## config.mk

```make
export PLATFORM = asap7
export DESIGN_NAME = usb_clock_report_flat
export DESIGN_NICKNAME = d
export VERILOG_FILES = /design/src/rtl/usb_clock_report_pkg.sv /design/src/rtl/usb_clock_report_if.sv /design/src/rtl/usb_clock_report.sv /design/src/flat_wrapper.sv
export SDC_FILE = /design/constraint.sdc
export NUM_CORES = 1
export LEC_CHECK = 0
export BUFFER_PORTS_ARGS = -buffer_cell BUFx2_ASAP7_75t_R
export CAP_MARGIN = 25
export CORE_ASPECT_RATIO = 1.75
export CORE_MARGIN = 1.2
export CORE_UTILIZATION = 55
export CORNER = BC
export DETAILED_ROUTE_END_ITERATION = 10
export PLACE_DENSITY = 0.93
export SETUP_SLACK_MARGIN = 10.0
export SLEW_MARGIN = 20
export SYNTH_ARGS = -nofsm -noshare
export SYNTH_HDL_FRONTEND = slang
export SYNTH_SLANG_ARGS = --single-unit
```

## constraint.sdc

```tcl
# times in ps, capacitances in fF
create_clock -name clk -period 210 [get_ports clk]
set_input_delay 10.5 -clock clk [delete_from_list [all_inputs] [get_ports clk]]
set_output_delay 10.5 -clock clk [all_outputs]
set_load 1 [all_outputs]
```

## src/rtl/usb_clock_report_pkg.sv

```systemverilog
// Shared types for the clock-to-USB report path: token PIDs, BCD digits, report layout.
// The status byte layout is kept here so host-side decoders and the RTL agree on bit positions.
package usb_clock_report_pkg;

  typedef logic [3:0] bcd_t;

  typedef enum logic [3:0] {
    PID_OUT   = 4'b0001,
    PID_IN    = 4'b1001,
    PID_SOF   = 4'b0101,
    PID_SETUP = 4'b1101,
    PID_DATA0 = 4'b0011,
    PID_DATA1 = 4'b1011,
    PID_ACK   = 4'b0010,
    PID_NAK   = 4'b1010,
    PID_STALL = 4'b1110
  } pid_t;

  typedef logic [0:0] rpt_state_t;
  localparam rpt_state_t IDLE = 1'b0;
  localparam rpt_state_t SEND = 1'b1;

  localparam int RPT_BYTES  = 8;
  localparam int RPT_IDX_W  = 3;
  localparam int STAT_SYNC  = 7;
  localparam int STAT_ERROR = 6;
  localparam int STAT_STALE = 5;

  function automatic logic [7:0] status_byte(input logic sync, input logic error, input logic stale);
    logic [7:0] s;
    s             = '0;
    s[STAT_SYNC]  = sync;
    s[STAT_ERROR] = error;
    s[STAT_STALE] = stale;
    return s;
  endfunction

endpackage

```

## src/rtl/usb_clock_report_if.sv

```systemverilog
// Token strobe from usb_controller plus the report byte stream back to it.
// master = usb_controller side, slave = report generator side.
interface usb_clock_report_if;
  usb_clock_report_pkg::pid_t pid;
  logic                       token_valid;
  logic [6:0]                 address;
  logic [3:0]                 end_point;
  logic [7:0]                 out_data;
  logic                       out_valid;
  logic                       out_ready;
  logic                       out_last;
  logic                       out_nak;

  modport master (
    output pid, token_valid, address, end_point, out_ready,
    input  out_data, out_valid, out_last, out_nak
  );

  modport slave (
    input  pid, token_valid, address, end_point, out_ready,
    output out_data, out_valid, out_last, out_nak
  );
endinterface

```

## src/rtl/usb_clock_report.sv

```systemverilog
// Serves IN tokens with an 8-byte BCD time snapshot (first byte 1 cycle after the token) or a NAK.
// Bytes advance only on out_valid & out_ready; any token during a packet aborts it.
module usb_clock_report
  import usb_clock_report_pkg::*;
#(
  parameter logic [3:0] END_POINT      = 4'd1,
  parameter bit         NAK_WHEN_STALE = 1'b1
) (
  input  logic                clk,
  input  logic                rst,
  input  logic [6:0]          dev_address,
  usb_clock_report_if.slave   usb,
  input  bcd_t [1:0]          year,
  input  bcd_t [1:0]          month,
  input  bcd_t [1:0]          day,
  input  bcd_t [1:0]          hour,
  input  bcd_t [1:0]          minute,
  input  bcd_t [1:0]          second,
  input  logic [2:0]          day_of_week,
  input  logic                dcf77_sync,
  input  logic                dcf77_error
);

  rpt_state_t                   state;
  logic [RPT_IDX_W-1:0]         idx;
  logic [RPT_BYTES-1:0][7:0]    snapshot;
  logic [7:0]                   sec_prev;
  logic                         fresh;
  logic                         nak_q;
  logic                         match;
  logic                         accept;
  logic                         last_accept;
  logic                         new_second;

  assign match       = usb.token_valid && (usb.pid == PID_IN) &&
                       (usb.address == dev_address) && (usb.end_point == END_POINT);
  assign accept      = (state == SEND) && usb.out_ready;
  assign last_accept = accept && !usb.token_valid && (idx == RPT_IDX_W'(RPT_BYTES - 1));
  assign new_second  = (second != sec_prev);

  always_ff @(posedge clk) begin
    if (rst) begin
      state    <= IDLE;
      idx      <= '0;
      snapshot <= '0;
      fresh    <= 1'b0;
      nak_q    <= 1'b0;
      // Track the live second through reset so release alone never looks like a tick.
      sec_prev <= second;
    end else begin
      sec_prev <= second;
      nak_q    <= 1'b0;
      if (new_second) begin
        fresh <= 1'b1;
      end else if (last_accept) begin
        fresh <= 1'b0;
      end
      case (state)
        IDLE: begin
          if (match) begin
            if (fresh || !NAK_WHEN_STALE) begin
              snapshot <= {second, minute, hour, {5'b0, day_of_week}, day, month, year,
                           status_byte(dcf77_sync, dcf77_error, !fresh)};
              idx      <= '0;
              state    <= SEND;
            end else begin
              nak_q <= 1'b1;
            end
          end
        end
        SEND: begin
          if (usb.token_valid) begin
            state <= IDLE;
          end else if (accept) begin
            idx <= idx + RPT_IDX_W'(1);
            if (last_accept) begin
              state <= IDLE;
            end
          end
        end
        default: state <= IDLE;
      endcase
    end
  end

  assign usb.out_valid = (state == SEND);
  assign usb.out_data  = (state == SEND) ? snapshot[idx] : 8'h00;
  assign usb.out_last  = (state == SEND) && (idx == RPT_IDX_W'(RPT_BYTES - 1));
  assign usb.out_nak   = nak_q;

endmodule
```

## src/flat_wrapper.sv

```systemverilog
// flat-port wrapper written by rule: the top's interface ports become plain ports
module usb_clock_report_flat import usb_clock_report_pkg::*;
#(
  parameter logic [3:0] END_POINT      = 4'd1,
  parameter bit         NAK_WHEN_STALE = 1'b1
)
  (clk, rst, dev_address, year, month, day, hour, minute, second, day_of_week, dcf77_sync, dcf77_error, usb_pid, usb_token_valid, usb_address, usb_end_point, usb_out_ready, usb_out_data, usb_out_valid, usb_out_last, usb_out_nak);
  usb_clock_report_if usb_i ();
  input  logic clk;
  input  logic rst;
  input  logic [6:0] dev_address;
  input  bcd_t [1:0] year;
  input  bcd_t [1:0] month;
  input  bcd_t [1:0] day;
  input  bcd_t [1:0] hour;
  input  bcd_t [1:0] minute;
  input  bcd_t [1:0] second;
  input  logic [2:0] day_of_week;
  input  logic dcf77_sync;
  input  logic dcf77_error;
  input wire logic [$bits(usb_i.pid)-1:0] usb_pid;
  input wire logic [$bits(usb_i.token_valid)-1:0] usb_token_valid;
  input wire logic [$bits(usb_i.address)-1:0] usb_address;
  input wire logic [$bits(usb_i.end_point)-1:0] usb_end_point;
  input wire logic [$bits(usb_i.out_ready)-1:0] usb_out_ready;
  output wire logic [$bits(usb_i.out_data)-1:0] usb_out_data;
  output wire logic [$bits(usb_i.out_valid)-1:0] usb_out_valid;
  output wire logic [$bits(usb_i.out_last)-1:0] usb_out_last;
  output wire logic [$bits(usb_i.out_nak)-1:0] usb_out_nak;
  assign usb_i.pid = usb_pid;
  assign usb_i.token_valid = usb_token_valid;
  assign usb_i.address = usb_address;
  assign usb_i.end_point = usb_end_point;
  assign usb_i.out_ready = usb_out_ready;
  assign usb_out_data = usb_i.out_data;
  assign usb_out_valid = usb_i.out_valid;
  assign usb_out_last = usb_i.out_last;
  assign usb_out_nak = usb_i.out_nak;
  usb_clock_report #(.END_POINT(END_POINT), .NAK_WHEN_STALE(NAK_WHEN_STALE)) u_core (.clk(clk), .rst(rst), .dev_address(dev_address), .usb(usb_i), .year(year), .month(month), .day(day), .hour(hour), .minute(minute), .second(second), .day_of_week(day_of_week), .dcf77_sync(dcf77_sync), .dcf77_error(dcf77_error));
endmodule
```

## asap7_excerpts/config.mk

```make
# Excerpt of asap7/config.mk
# The design's config.mk overrides what is set with ?=.
export DONT_USE_CELLS          = *x1p*_ASAP7* *xp*_ASAP7*
export DONT_USE_CELLS          += SDF* ICG*
export MIN_ROUTING_LAYER       ?= M2
export MIN_CLK_ROUTING_LAYER   ?= M4
export MAX_ROUTING_LAYER       ?= M7
```

## asap7_excerpts/tech.lef

```lef
# Excerpt of asap7/lef/asap7_tech_1x_201209.lef
LAYER M1
  TYPE ROUTING ;
  DIRECTION VERTICAL ;
  PITCH 0.036 ;
  WIDTH 0.018 ;
END M1
LAYER M2
  TYPE ROUTING ;
  DIRECTION HORIZONTAL ;
  WIDTH 0.018 ;
  PITCH 0.045 0.036 ;
END M2
LAYER M3
  TYPE ROUTING ;
  DIRECTION VERTICAL ;
  PITCH 0.036 ;
  WIDTH 0.018 ;
END M3
LAYER M4
  TYPE ROUTING ;
  DIRECTION HORIZONTAL ;
  PITCH 0.048 ;
  WIDTH 0.024 ;
END M4
LAYER M5
  TYPE ROUTING ;
  DIRECTION VERTICAL ;
  PITCH 0.048 ;
  WIDTH 0.024 ;
END M5
LAYER M6
  TYPE ROUTING ;
  DIRECTION HORIZONTAL ;
  PITCH 0.064 ;
  WIDTH 0.032 ;
END M6
LAYER M7
  TYPE ROUTING ;
  DIRECTION VERTICAL ;
  PITCH 0.064 ;
  WIDTH 0.032 ;
  TYPE ROUTING ;
  DIRECTION VERTICAL ;
END M7
# Excerpt of asap7/lef/asap7sc7p5t_28_R_1x_220121a.lef
SITE asap7sc7p5t
  CLASS CORE ;
  SIZE 0.054 BY 0.270 ;
END asap7sc7p5t
```

## asap7_excerpts/setRC.tcl

```tcl
# Excerpt of asap7/setRC.tcl
# kohm/um and fF/um, for estimates until the routed wires are extracted.
set_layer_rc -layer M2 -resistance 4.62311E-02 -capacitance 1.84542E-01
set_layer_rc -layer M3 -resistance 3.63251E-02 -capacitance 1.53955E-01
set_layer_rc -layer M4 -resistance 2.03083E-02 -capacitance 1.89434E-01
set_layer_rc -layer M5 -resistance 1.93005E-02 -capacitance 1.71593E-01
set_layer_rc -layer M6 -resistance 1.18619E-02 -capacitance 1.76146E-01
set_layer_rc -layer M7 -resistance 1.25311E-02 -capacitance 1.47030E-01
set_wire_rc -signal -resistance 3.23151E-02 -capacitance 1.73323E-01
set_wire_rc -clock -resistance 5.13971E-02 -capacitance 1.44549E-01
```

## asap7_excerpts/cells.lib

```liberty
/* Parts of the Liberty data used for synthesis and timing (excerpt, values as in the source).
   Cells: for some kinds of gate, the type with the most instances after synthesis of run 1. It also
   covers part of the worst setup path after synthesis of run 1. Some of that path's arcs have their
   delay table, with only the index points near the path's slews and loads. All files have the units
   and conditions of the first. Other cells, attributes and tables are omitted. */
/* asap7/lib/NLDM/asap7sc7p5t_AO_RVT_FF_nldm_211120.lib.gz */
library (asap7sc7p5t_AO_RVT_FF_nldm_211120) {
  delay_model : table_lookup;
  capacitive_load_unit (1,ff);
  leakage_power_unit : "1pW";
  time_unit : "1ps";
  voltage_unit : "1V";
  input_threshold_pct_fall : 50;
  input_threshold_pct_rise : 50;
  nom_temperature : 0;
  nom_voltage : 0.77;
  output_threshold_pct_fall : 50;
  output_threshold_pct_rise : 50;
  slew_lower_threshold_pct_fall : 10;
  slew_lower_threshold_pct_rise : 10;
  slew_upper_threshold_pct_fall : 90;
  slew_upper_threshold_pct_rise : 90;
  operating_conditions (PVT_0P77V_0C) {
    process : 1;
    temperature : 0;
    voltage : 0.77;
  }
  lu_table_template (delay_template_7x7_x1) {
    variable_1 : input_net_transition;
    variable_2 : total_output_net_capacitance;
  }
  cell (AO21x1_ASAP7_75t_R) {
    area : 0.08748;
    leakage_power () {
      value : 82.0151;
    }
    pin (Y) {
      direction : output;
      function : "(A1 * A2) + (B)";
    }
    pin (A1) {
      direction : input;
      capacitance : 0.620008;
    }
    pin (A2) {
      direction : input;
      capacitance : 0.634173;
    }
    pin (B) {
      direction : input;
      capacitance : 0.634463;
    }
  }
  cell (AOI21x1_ASAP7_75t_R) {
    area : 0.11664;
    pin (Y) {
      direction : output;
      function : "(!A1 * !B) + (!A2 * !B)";
      timing () {
        related_pin : "A2";
        timing_sense : negative_unate;
        timing_type : combinational;
        cell_rise (delay_template_7x7_x1) {
          index_1 ("5, 10, 20, 40");
          index_2 ("0.36, 0.72, 1.44");
          values ( \
            "6.61904, 7.57595, 9.43794", \
            "7.76555, 8.77546, 10.6628", \
            "9.39493, 10.5845, 12.7651", \
            "11.7534, 13.1869, 15.8286" \
          );
        }
      }
    }
    pin (A1) {
      direction : input;
      capacitance : 1.23979;
    }
    pin (A2) {
      direction : input;
      capacitance : 1.08977;
    }
    pin (B) {
      direction : input;
      capacitance : 1.24162;
    }
  }
}
/* asap7/lib/NLDM/asap7sc7p5t_INVBUF_RVT_FF_nldm_220122.lib.gz */
library (asap7sc7p5t_INVBUF_RVT_FF_nldm_211120) {
  lu_table_template (delay_template_7x7_x1) {
    variable_1 : input_net_transition;
    variable_2 : total_output_net_capacitance;
  }
  cell (BUFx2_ASAP7_75t_R) {
    area : 0.0729;
    pin (Y) {
      direction : output;
      function : "A";
      timing () {
        related_pin : "A";
        timing_sense : positive_unate;
        timing_type : combinational;
        cell_rise (delay_template_7x7_x1) {
          index_1 ("10, 20, 40");
          index_2 ("5.76, 11.52, 23.04");
          values ( \
            "20.7855, 28.5441, 43.7948", \
            "23.4934, 31.2509, 46.5124", \
            "27.2907, 35.1222, 50.3904" \
          );
        }
      }
    }
    pin (A) {
      direction : input;
      capacitance : 0.577042;
    }
  }
  cell (INVx1_ASAP7_75t_R) {
    area : 0.04374;
    leakage_power () {
      value : 32.6162;
    }
    pin (Y) {
      direction : output;
      function : "!A";
    }
    pin (A) {
      direction : input;
      capacitance : 0.683716;
    }
  }
}
/* asap7/lib/NLDM/asap7sc7p5t_OA_RVT_FF_nldm_211120.lib.gz */
library (asap7sc7p5t_OA_RVT_FF_nldm_211120) {
  cell (OA211x2_ASAP7_75t_R) {
    area : 0.11664;
    leakage_power () {
      value : 109.87;
    }
    pin (Y) {
      direction : output;
      function : "(A1 * B * C) + (A2 * B * C)";
    }
    pin (A1) {
      direction : input;
      capacitance : 0.541166;
    }
    pin (A2) {
      direction : input;
      capacitance : 0.570419;
    }
    pin (B) {
      direction : input;
      capacitance : 0.437017;
    }
    pin (C) {
      direction : input;
      capacitance : 0.447261;
    }
  }
}
/* asap7/lib/NLDM/asap7sc7p5t_SIMPLE_RVT_FF_nldm_211120.lib.gz */
library (asap7sc7p5t_SIMPLE_RVT_FF_nldm_250407) {
  lu_table_template (delay_template_7x7) {
    variable_1 : input_net_transition;
    variable_2 : total_output_net_capacitance;
  }
  cell (AND4x1_ASAP7_75t_R) {
    area : 0.10206;
    pin (Y) {
      direction : output;
      function : "(A * B * C * D)";
      timing () {
        related_pin : "C";
        timing_sense : positive_unate;
        timing_type : combinational;
        cell_rise (delay_template_7x7) {
          index_1 ("5, 10, 20, 40");
          index_2 ("0.72, 1.44");
          values ( \
            "21.228, 24.1138", \
            "21.9798, 24.868", \
            "23.4164, 26.2972", \
            "25.615, 28.5882" \
          );
        }
      }
    }
    pin (A) {
      direction : input;
      capacitance : 0.65759;
    }
    pin (B) {
      direction : input;
      capacitance : 0.613859;
    }
    pin (C) {
      direction : input;
      capacitance : 0.612111;
    }
    pin (D) {
      direction : input;
      capacitance : 0.630056;
    }
  }
  cell (NOR2x1_ASAP7_75t_R) {
    area : 0.08748;
    pin (Y) {
      direction : output;
      function : "(!A * !B)";
      timing () {
        related_pin : "B";
        timing_sense : negative_unate;
        timing_type : combinational;
        cell_fall (delay_template_7x7) {
          index_1 ("20, 40");
          index_2 ("0.72, 1.44");
          values ( \
            "8.81029, 11.4265", \
            "11.1162, 14.5169" \
          );
        }
      }
    }
    pin (A) {
      direction : input;
      capacitance : 1.08944;
    }
    pin (B) {
      direction : input;
      capacitance : 1.10419;
    }
  }
}
/* asap7/lib/NLDM/asap7sc7p5t_SEQ_RVT_FF_nldm_220123.lib */
library (asap7sc7p5t_SEQ_RVT_FF_nldm_220123) {
  lu_table_template (delay_template_7x7) {
    variable_1 : input_net_transition;
    variable_2 : total_output_net_capacitance;
  }
  cell (DFFHQNx1_ASAP7_75t_R) {
    area : 0.2916;
    leakage_power () {
      value : 150.698;
    }
    pin (QN) {
      direction : output;
      function : "IQN";
      timing () {
        related_pin : "CLK";
        timing_sense : non_unate;
        timing_type : rising_edge;
        cell_rise (delay_template_7x7) {
          index_1 ("5, 10, 20");
          index_2 ("0.72, 1.44");
          values ( \
            "33.7549, 37.0862", \
            "35.3278, 38.6193", \
            "37.8917, 41.225" \
          );
        }
      }
    }
    pin (CLK) {
      direction : input;
      capacitance : 0.52201;
    }
    pin (D) {
      direction : input;
      capacitance : 0.62135;
    }
    ff (IQN,IQNN) {
      clocked_on : "CLK";
      next_state : "!D";
    }
  }
}
```

# The excerpt's cells in the synthesized netlist of run 1
# cell_type n area_um2
set synth_cells_by_type {}
lappend synth_cells_by_type {OA211x2 77 8.981}
lappend synth_cells_by_type {INVx1 69 3.018}
lappend synth_cells_by_type {DFFHQNx1 68 19.829}
lappend synth_cells_by_type {AO21x1 61 5.336}
lappend synth_cells_by_type {BUFx2 29 2.114}
lappend synth_cells_by_type {NOR2x1 7 0.612}
lappend synth_cells_by_type {AND4x1 3 0.306}
lappend synth_cells_by_type {AOI21x1 2 0.233}
lappend synth_cells_by_type {{other types (19)} 100 10.687}
lappend synth_cells_by_type {total 416 51.117}

# Slew, load and delay along the worst setup path after synthesis of run 1
# OpenSTA, ideal clock, no wires.
dict set report synth_path_start {
  kind {register to register}
  launch_clk_at_ps 0.0
}
# cell_type arc edge_in_out input_slew_ps output_load_fF cell_delay_ps out_arrival_ps
set synth_path_arcs {}
lappend synth_path_arcs {DFFHQNx1 {CLK to QN} {rise to rise} 0.0 0.58 31.5 31.5}
lappend synth_path_arcs {BUFx2 {A to Y} {rise to rise} 11.7 6.16 21.8 53.3}
lappend synth_path_arcs {AND2x2 {B to Y} {rise to rise} 21.2 2.68 21.0 74.3}
lappend synth_path_arcs {BUFx2 {A to Y} {rise to rise} 12.3 5.99 21.7 96.0}
lappend synth_path_arcs {BUFx2 {A to Y} {rise to rise} 20.7 7.45 25.9 121.9}
lappend synth_path_arcs {NOR2x1 {B to Y} {rise to fall} 25.1 1.09 10.8 132.8}
lappend synth_path_arcs {AOI21x1 {A2 to Y} {fall to rise} 15.0 0.61 9.3 142.1}
lappend synth_path_arcs {AND4x1 {C to Y} {rise to rise} 10.6 0.62 21.7 163.8}
dict set report synth_path_end {
  t_arrival_ps 163.8
  required_ps 194.6
  setup_slack_ps 30.8
}

==> metrics.txt, run 1 <==
# TYPE chip_impl_metric gauge
chip_impl_metric{name="numPortBuffers",unit=""} 89
chip_impl_metric{name="ir_drop",unit="V"} 0.004914
chip_impl_info{name="violations",value="negative setup slack"} 1
chip_impl_info{name="most_instantiated_cells_after_synthesis",value="77 x OA211x2_ASAP7_75t_R, 69 x INVx1_ASAP7_75t_R, 68 x DFFHQNx1_ASAP7_75t_R"} 1
chip_impl_metric{name="first_global_vias",unit=""} 4721
chip_impl_info{name="cts.root.buffer_cell",value="BUFx4_ASAP7_75t_R"} 1
chip_impl_metric{name="detail_route.iter0.violations",unit=""} 131
chip_impl_metric{name="grt.total_usage",unit="%"} 11.05
chip_impl_metric{name="die-width",unit="microns"} 9.687
chip_impl_metric{name="fp-row-count",unit=""} 46
chip_impl_metric{name="p_per_area",unit="nW/um^2"} 14560
chip_impl_metric{name="netlist.area_leader.share",unit="%"} 38.79
chip_impl_metric{name="final_max_slew_viol_count",unit=""} 0
chip_impl_metric{name="cpPeakStageDelay",unit="ps"} 52
chip_impl_metric{name="power.switching",unit="mW"} 0.2330
chip_impl_metric{name="cts_num_sinks",unit=""} 68
chip_impl_info{name="ys_top_cells_by_area",value="DFFHQNx1_ASAP7_75t_R 39%, OA211x2_ASAP7_75t_R 18%, AO21x1_ASAP7_75t_R 10%"} 1
chip_impl_info{name="synth.most_common_cell",value="OA211x2_ASAP7_75t_R"} 1
chip_impl_info{name="synth_largest_area_cell",value="DFFHQNx1_ASAP7_75t_R"} 1
chip_impl_metric{name="ys_seq_area_share",unit="%"} 38.79
chip_impl_metric{name="antenna-diode-count",unit=""} 0
chip_impl_metric{name="placed_cell_count",unit=""} 576
chip_impl_metric{name="switching_share_of_power",unit="%"} 22.67
chip_impl_metric{name="drc_errors",unit=""} 0
chip_impl_metric{name="layoutNonFillerInstCount",unit=""} 718
chip_impl_metric{name="drv.max_cap_violation_count",unit=""} 0
chip_impl_metric{name="ys_ff_latch",unit=""} 68
chip_impl_metric{name="synth.avg_cell_area",unit="sq um"} 0.1229
chip_impl_metric{name="fin_worst_skew",unit="ps"} 3.237
chip_impl_metric{name="dieArea",unit="sq um"} 146.8
chip_impl_metric{name="globalplace.congestion",unit=""} 0.5399
chip_impl_metric{name="clock_power_share",unit="%"} 39.8
chip_impl_metric{name="synthesis.nets",unit=""} 495
chip_impl_info{name="type_of_element_capturing_the_critical_path",value="output port"} 1
chip_impl_metric{name="initial_core_util",unit="%"} 56.88
chip_impl_metric{name="fp.dieH",unit="microns"} 15.15
chip_impl_info{name="crit_chain",value="BUFx10 > NAND2x1 > OA211x2 > OR3x1 > AND3x1 > BUFx2"} 1
chip_impl_metric{name="viasPerCell",unit=""} 6.603
chip_impl_metric{name="period_minus_slack",unit="ps"} 227.7
chip_impl_metric{name="max_slew_margin",unit="%"} 71.99
chip_impl_metric{name="min_period_over_period",unit="%"} 108.4
chip_impl_metric{name="synthCells",unit=""} 416
chip_impl_metric{name="setup_tns",unit="ps"} -119.7
chip_impl_metric{name="grt_first_pass_wirelength",unit="mm"} 2.062
chip_impl_metric{name="fin_area",unit="sq um"} 70.60
chip_impl_metric{name="synth.lib_cells_used.distinct",unit=""} 27
chip_impl_info{name="crit_type",value="flip-flop to output port"} 1
chip_impl_metric{name="placeableCoreArea",unit="sq um"} 89.87
chip_impl_metric{name="final_layout_size_suffix_gt1_share",unit="%"} 56.07
chip_impl_info{name="rsz0062_at_grt",value="yes"} 1
chip_impl_metric{name="tritoncts.num_buffers",unit=""} 9
chip_impl_metric{name="synthArstFlopShare",unit="%"} 0
chip_impl_info{name="synth_top_flop_cell",value="DFFHQNx1_ASAP7_75t_R"} 1
chip_impl_metric{name="post_dr_wirelength_cell",unit="microns"} 1.822
chip_impl_metric{name="mappedNetlistArea",unit="sq um"} 51.12
chip_impl_metric{name="sequential_share_of_power",unit="%"} 47.5
chip_impl_metric{name="slew_at_the_pin_with_the_worst_max_slew_slack",unit="ps"} 89.63
chip_impl_metric{name="combPwrFrac",unit="%"} 12.7
chip_impl_info{name="timing.critical_path.max_delay_family",value="flip-flops"} 1
chip_impl_info{name="tritoncts",value="done"} 1
chip_impl_metric{name="final_setup_violating_endpoints",unit=""} 8
chip_impl_metric{name="ioPinCount",unit=""} 90
chip_impl_info{name="timing.hold.worst.class",value="input port to flip-flop"} 1
chip_impl_metric{name="crit_fanout",unit=""} 30
chip_impl_metric{name="ant_nets",unit=""} 0
chip_impl_metric{name="clock_tree.buffer_depth",unit=""} 2
chip_impl_metric{name="power.total",unit="mW"} 1.028
chip_impl_metric{name="intPower",unit="mW"} 0.7947
chip_impl_info{name="run_status",value="finished, violations left"} 1
chip_impl_metric{name="finalHoldViolations",unit=""} 0
chip_impl_metric{name="worst_ep_arrival_time",unit="ps"} 217
chip_impl_metric{name="clock.fmax",unit="MHz"} 4392
chip_impl_metric{name="worst_setup_hold_path_clk_slew",unit="ps"} 17
chip_impl_metric{name="finalWirelength",unit="mm"} 1.308
chip_impl_info{name="critical_path.slowest_cell",value="DFFHQNx2_ASAP7_75t_R"} 1
chip_impl_metric{name="critPathRequiredTime",unit="ps"} 200
chip_impl_metric{name="globalRoute.totalOverflow",unit=""} 0
chip_impl_metric{name="p_leak",unit="nW"} 49.72
chip_impl_metric{name="hpwlAfterDp",unit="microns"} 859.1
chip_impl_info{name="critPathLaunchType",value="flip-flop"} 1
chip_impl_metric{name="detailedRoute.firstPassIterationCount",unit=""} 4
chip_impl_metric{name="htreeDepth",unit=""} 3
chip_impl_metric{name="timing.final.ws_setup",unit="ps"} -17.67
chip_impl_metric{name="detailroute.via_count",unit=""} 4741
chip_impl_metric{name="placed_area",unit="sq um"} 59.08
chip_impl_metric{name="flow.area_growth_from_synthesis",unit="%"} 38.11
chip_impl_metric{name="worstSkewPairLatency",unit="ps"} 48
chip_impl_metric{name="cp.buffers_inverters",unit=""} 2
chip_impl_metric{name="finalNetCount",unit=""} 700
chip_impl_metric{name="synth.yosys.warnings",unit=""} 1
chip_impl_metric{name="grt_start_max_net_pins",unit=""} 59
chip_impl_metric{name="utilization",unit="%"} 78.55
==> logic make-up after synthesis <==
kind of cell / after synthesis / share of synthesized area (%)
and+or+nand+nor: 81 / 14.86
xor gates and xnor gates: 12 / 3.822
buffers and inverters: 103 / 11.18
DFF: 68 / 38.79
AOI/OAI and AO/OA: 152 / 31.35
==> layout by cell type, fill, tap and decap left out, types with 2 or more instances in the layout <==
cell | synthesis | routed
XNOR2x2_ASAP7_75t_R | 10 | 10
AND3x1_ASAP7_75t_R | 19 | 19
BUFx6f_ASAP7_75t_R | 0 | 6
AND5x1_ASAP7_75t_R | 2 | 2
XNOR2x1_ASAP7_75t_R | 2 | 2
NAND2x1_ASAP7_75t_R | 22 | 22
DFFHQNx1_ASAP7_75t_R | 68 | 67
OR3x1_ASAP7_75t_R | 16 | 15
INVx1_ASAP7_75t_R | 69 | 67
NOR2x1_ASAP7_75t_R | 7 | 7
AOI21x1_ASAP7_75t_R | 2 | 2
AND2x2_ASAP7_75t_R | 5 | 4
OA211x2_ASAP7_75t_R | 77 | 77
AND4x1_ASAP7_75t_R | 3 | 3
BUFx2_ASAP7_75t_R | 29 | 211
OR4x1_ASAP7_75t_R | 3 | 3
AO21x1_ASAP7_75t_R | 61 | 61
BUFx3_ASAP7_75t_R | 0 | 12
INVx3_ASAP7_75t_R | 0 | 3
OA21x2_ASAP7_75t_R | 7 | 7
BUFx4_ASAP7_75t_R | 0 | 9
==> state kept, by name, indices dropped and copies added (netlist names) <==
register and flops:
u_core.usb.out_valid 1, u_core.sec_prev 8, u_core.fresh 1, u_core.snapshot 54
u_core.usb.out_nak 1, u_core.idx 3
==> repair_timing <==
item                                    4_1_cts  5_1_grt
endpoints found under the setup margin        8        9
gates resized for setup                       6        5
setup buffers                                 3        1
hold buffers                                120        2
gates cloned                                  0        0
hold endpoints to repair                     64        2
==> metrics by stage <==
stage,hold WS [ps],worst slack (ps)
3_5_place_dp,15.04,14.82
5_1_grt,0.2888,-22.39
6_report,1.453,-17.67
4_1_cts,0.01372,-13.48
3_3_place_gp,14.80,18.48
2_1_floorplan,1.302,30.81
==> tightest hold or removal path, cell delays in order <==
cell	delay, ps
BUFx2_ASAP7_75t_R	10
BUFx2_ASAP7_75t_R	12
BUFx2_ASAP7_75t_R	14
BUFx2_ASAP7_75t_R	14
==> final timing paths <==
kind                      start                 end  slack, ps  cells after the start
setup / recovery  u_core.idx[0]     usb_out_data[7]        -18                      6
hold / removal        second[7]  u_core.sec_prev[7]          1                      4
setup reg to reg  u_core.idx[0]        u_core.fresh         30                      6
hold reg to reg    u_core.fresh  u_core.usb.out_nak         37                      1
==> power by group through the flow <==
| stage | Clock, mW | Sequential (mW) | Combinational, mW |
|---|---|---|---|
| floorplan | 0 | 0.506 | 0.0390 |
| global placement | 0 | 0.506 | 0.0787 |
| detailed placement | 0 | 0.506 | 0.0801 |
| CTS | 0.404 | 0.489 | 0.128 |
| global route | 0.420 | 0.488 | 0.135 |
| finish | 0.409 | 0.489 | 0.130 |
==> layer usage <==
metal,routed length [microns],vias to the layer above,GRT usage [%]
M3,710,380,24.37
M1,-,1848,-
M7,0,-,0
M2,366,2425,19.54
M6,0,0,0
M5,93,0,5.769
M4,138,88,3.672
==> layout make-up <==
type,instances,area (sq um)
clock buffers,14,1.852
flip-flops and latches,68,19.84
repair buffers,228,17.36
fillers,380,19.27
inverters,69,3.062
clock inverters,2,0.1458
multi-input cells,245,25.65
well taps,92,2.683
Note: power is estimated with default switching activity, not from simulation.
==> inputs of run 2 (changes only) <==
--- a/config.mk
+++ b/config.mk
@@ -9,10 +9,10 @@
 export CAP_MARGIN = 25
 export CORE_ASPECT_RATIO = 1.75
 export CORE_MARGIN = 1.2
-export CORE_UTILIZATION = 55
+export CORE_UTILIZATION = 50
 export CORNER = BC
 export DETAILED_ROUTE_END_ITERATION = 10
-export PLACE_DENSITY = 0.93
+export PLACE_DENSITY = 0.87
 export SETUP_SLACK_MARGIN = 10.0
 export SLEW_MARGIN = 20
 export SYNTH_ARGS = -nofsm -noshare
==> run 2 against run 1 <==
Effect of this change:
- the flow still finishes with violations (negative setup slack)
- global-route usage shrank 0.64 points
- via count decreased by 0.95%
- final cell count is 1.3% higher
- clock skew is 0.78 ps lower
- clock power grew 3%
- sequential share of layout area down 0.32 points
- flip-flop and latch count did not move
- power up 1.4%
- core utilization decreased by 5.7 points
- critical endpoint is now usb_out_data[4]
- highest routed layer unchanged
==> metrics.txt, run 2 (synthesized netlist as in run 1, its figures left out) <==
# TYPE chip_impl_metric gauge
chip_impl_metric{name="viasPerCell",unit=""} 6.459
chip_impl_info{name="crit_path_frequent_cell",value="OA211x2_ASAP7_75t_R"} 1
chip_impl_metric{name="ioPinCount",unit=""} 90
chip_impl_metric{name="final-seq-area",unit="sq um"} 19.84
chip_impl_metric{name="hold_path_depth",unit=""} 4
chip_impl_metric{name="fillerInstances",unit=""} 441
chip_impl_metric{name="detail_route.iter0.violations",unit=""} 147
chip_impl_metric{name="numPortBuffers",unit=""} 89
chip_impl_metric{name="dpl_worst_slack",unit="ps"} 17.96
chip_impl_info{name="violations",value="negative setup slack"} 1
chip_impl_info{name="type_of_element_capturing_the_critical_path",value="output port"} 1
chip_impl_info{name="cts.root.buffer_cell",value="BUFx4_ASAP7_75t_R"} 1
chip_impl_info{name="critical_path.slowest_cell",value="DFFHQNx2_ASAP7_75t_R"} 1
chip_impl_metric{name="htreeDepth",unit=""} 3
chip_impl_info{name="tritoncts",value="done"} 1
chip_impl_metric{name="die-width",unit="microns"} 10.04
chip_impl_metric{name="worstRegToRegCells",unit=""} 4
chip_impl_metric{name="fp.dieH",unit="microns"} 15.78
chip_impl_metric{name="slew_at_the_pin_with_the_worst_max_slew_slack",unit="ps"} 69.31
chip_impl_metric{name="p_leak",unit="nW"} 50.69
chip_impl_metric{name="tritoncts.num_buffers",unit=""} 9
chip_impl_metric{name="worstSkewPairLatency",unit="ps"} 48
chip_impl_metric{name="worst_ep_arrival_time",unit="ps"} 215
chip_impl_info{name="critPathLaunchType",value="flip-flop"} 1
chip_impl_metric{name="min_period_over_period",unit="%"} 107.6
chip_impl_metric{name="flow.area_growth_from_synthesis",unit="%"} 39.70
chip_impl_metric{name="antenna-diode-count",unit=""} 0
chip_impl_metric{name="ir_drop",unit="V"} 0.004965
chip_impl_metric{name="timing.final.ws_setup",unit="ps"} -15.97
chip_impl_metric{name="cp.buffers_inverters",unit=""} 2
chip_impl_metric{name="finalHoldViolations",unit=""} 0
chip_impl_metric{name="grt_first_pass_wirelength",unit="mm"} 2.103
chip_impl_metric{name="final_setup_violating_endpoints",unit=""} 8
chip_impl_metric{name="fp-row-count",unit=""} 48
chip_impl_metric{name="placeableCoreArea",unit="sq um"} 97.98
chip_impl_metric{name="period_minus_slack",unit="ps"} 226.0
chip_impl_metric{name="ant_nets",unit=""} 0
chip_impl_info{name="run_status",value="finished, violations left"} 1
chip_impl_metric{name="finalWirelength",unit="mm"} 1.328
chip_impl_info{name="rsz0062_at_grt",value="yes"} 1
chip_impl_metric{name="final_layout_size_suffix_gt1_share",unit="%"} 56.58
chip_impl_metric{name="combined_area_of_the_multi_input_logic_cells",unit="sq um"} 25.81
chip_impl_metric{name="cts_num_sinks",unit=""} 68
chip_impl_metric{name="initial_core_util",unit="%"} 52.17
chip_impl_metric{name="detailedRoute.firstPassIterationCount",unit=""} 4
chip_impl_metric{name="grt.total_usage",unit="%"} 10.41
chip_impl_metric{name="detailroute.via_count",unit=""} 4696
chip_impl_info{name="layout.cells.most_common",value="BUFx2_ASAP7_75t_R"} 1
chip_impl_metric{name="post_dr_wirelength_cell",unit="microns"} 1.827
chip_impl_info{name="reg_top3",value="u_core.snapshot (54), u_core.sec_prev (8), u_core.idx (3)"} 1
chip_impl_metric{name="dieArea",unit="sq um"} 158.4
chip_impl_metric{name="clock.fmax",unit="MHz"} 4425
chip_impl_metric{name="layoutNonFillerInstCount",unit=""} 727
chip_impl_info{name="timing.hold.worst.class",value="input port to flip-flop"} 1
chip_impl_metric{name="path_depth",unit=""} 6
chip_impl_metric{name="drv.max_cap_violation_count",unit=""} 0
chip_impl_info{name="most_frequent_cells_in_the_layout",value="210 x BUFx2_ASAP7_75t_R, 77 x OA211x2_ASAP7_75t_R, 67 x DFFHQNx1_ASAP7_75t_R"} 1
chip_impl_metric{name="largest_register_ffs",unit=""} 54
chip_impl_metric{name="hpwlAfterDp",unit="microns"} 872.7
chip_impl_metric{name="worst_setup_hold_path_clk_slew",unit="ps"} 18
chip_impl_info{name="crit_chain",value="BUFx10 > NAND2x1 > OA211x2 > OR3x1 > OA211x2 > BUFx2"} 1
chip_impl_metric{name="placed_cell_count",unit=""} 579
chip_impl_metric{name="first_global_vias",unit=""} 4658
chip_impl_info{name="timing.critical_path.max_delay_family",value="flip-flops"} 1
chip_impl_info{name="largest-register",value="u_core.snapshot"} 1
chip_impl_metric{name="max_slew_margin",unit="%"} 78.34
chip_impl_metric{name="final_max_slew_viol_count",unit=""} 0
chip_impl_metric{name="grt_start_max_net_pins",unit=""} 32
chip_impl_metric{name="globalplace.congestion",unit=""} 0.5770
chip_impl_metric{name="crit_fanout",unit=""} 9
chip_impl_info{name="crit_type",value="flip-flop to output port"} 1
chip_impl_metric{name="globalRoute.totalOverflow",unit=""} 0
chip_impl_metric{name="power.total",unit="mW"} 1.042
chip_impl_metric{name="drc_errors",unit=""} 0
chip_impl_metric{name="cpPeakStageDelay",unit="ps"} 53
chip_impl_metric{name="clock_tree.buffer_depth",unit=""} 2
chip_impl_metric{name="setup_tns",unit="ps"} -110.7
chip_impl_metric{name="placed_area",unit="sq um"} 58.99
chip_impl_metric{name="critPathRequiredTime",unit="ps"} 200
chip_impl_metric{name="fin_worst_skew",unit="ps"} 2.457
chip_impl_metric{name="p_per_area",unit="nW/um^2"} 14590
chip_impl_metric{name="fin_area",unit="sq um"} 71.41
chip_impl_metric{name="finalNetCount",unit=""} 705
==> run 2: cell types whose count changed in the layout (fill, tap and decap cells not counted), sizes merged <==
| cell | change |
|---|---|
| INV | +3 |
| BUF | +2 |
==> run 2: per-layer routing <==
layer / part of all wire [%] / global-route usage, % / vias up / wire, microns
M7: 0 / 0 / - / 0
M6: 0 / 0 / 0 / 0
M5: 8.2 / 5.569 / 0 / 109
M4: 9.7 / 2.835 / 87 / 129
M3: 53 / 22.85 / 375 / 704
M2: 29 / 19.12 / 2375 / 385
M1: - / - / 1859 / -
==> run 2: worst reg2reg max path, delay by kind of cell (launching register included) <==
kind	cells	stage delay, ps
compound gates	2	66
flops	1	57
simple gates	1	28
buf+inv	1	29
==> run 2: through the flow <==
stage	hold WS, ps	utilization [%]
5_1_grt	1.001	72.89
4_1_cts	-11.67	72.29
3_3_place_gp	14.86	60.21
3_5_place_dp	15.05	60.21
2_1_floorplan	1.302	-
6_report	1.932	72.89
==> run 2: area by class of cell <==
class | instances | area share (%)
Clock inverter | 5 | 0.6737
Clock buffer | 11 | 2.225
Tap cell | 96 | 3.920
Inverter | 69 | 4.308
Sequential cell | 68 | 27.79
Multi-Input combinational cell | 245 | 36.14
Timing Repair Buffer | 233 | 24.95
==> run 2: worst paths after layout <==
kind,start,endpoint,slack [ps]
setup / recovery,u_core.idx[0],usb_out_data[4],-16
hold / removal,usb_end_point[0],u_core.usb.out_nak,2
setup reg to reg,u_core.usb.out_valid,u_core.snapshot[49],29
hold reg to reg,u_core.fresh,u_core.usb.out_nak,37
==> run 2: timing repair <==
action | 4_1_cts | 5_1_grt
hold buffers | 121 | 5
endpoints found under the hold margin | 64 | 3
cloned | 2 | 0
endpoints found under the setup margin | 8 | 9
gates resized for setup | 15 | 5
pin swaps | 2 | 2
setup buffers | 3 | 1
==> run 2: power breakdown <==
| group | internal (mW) | switching (mW) |
|---|---|---|
| Sequential | 0.486 | 0.00186 |
| Clock | 0.215 | 0.207 |
| Combinational | 0.0835 | 0.0483 |
| Total | 0.784 | 0.257 |
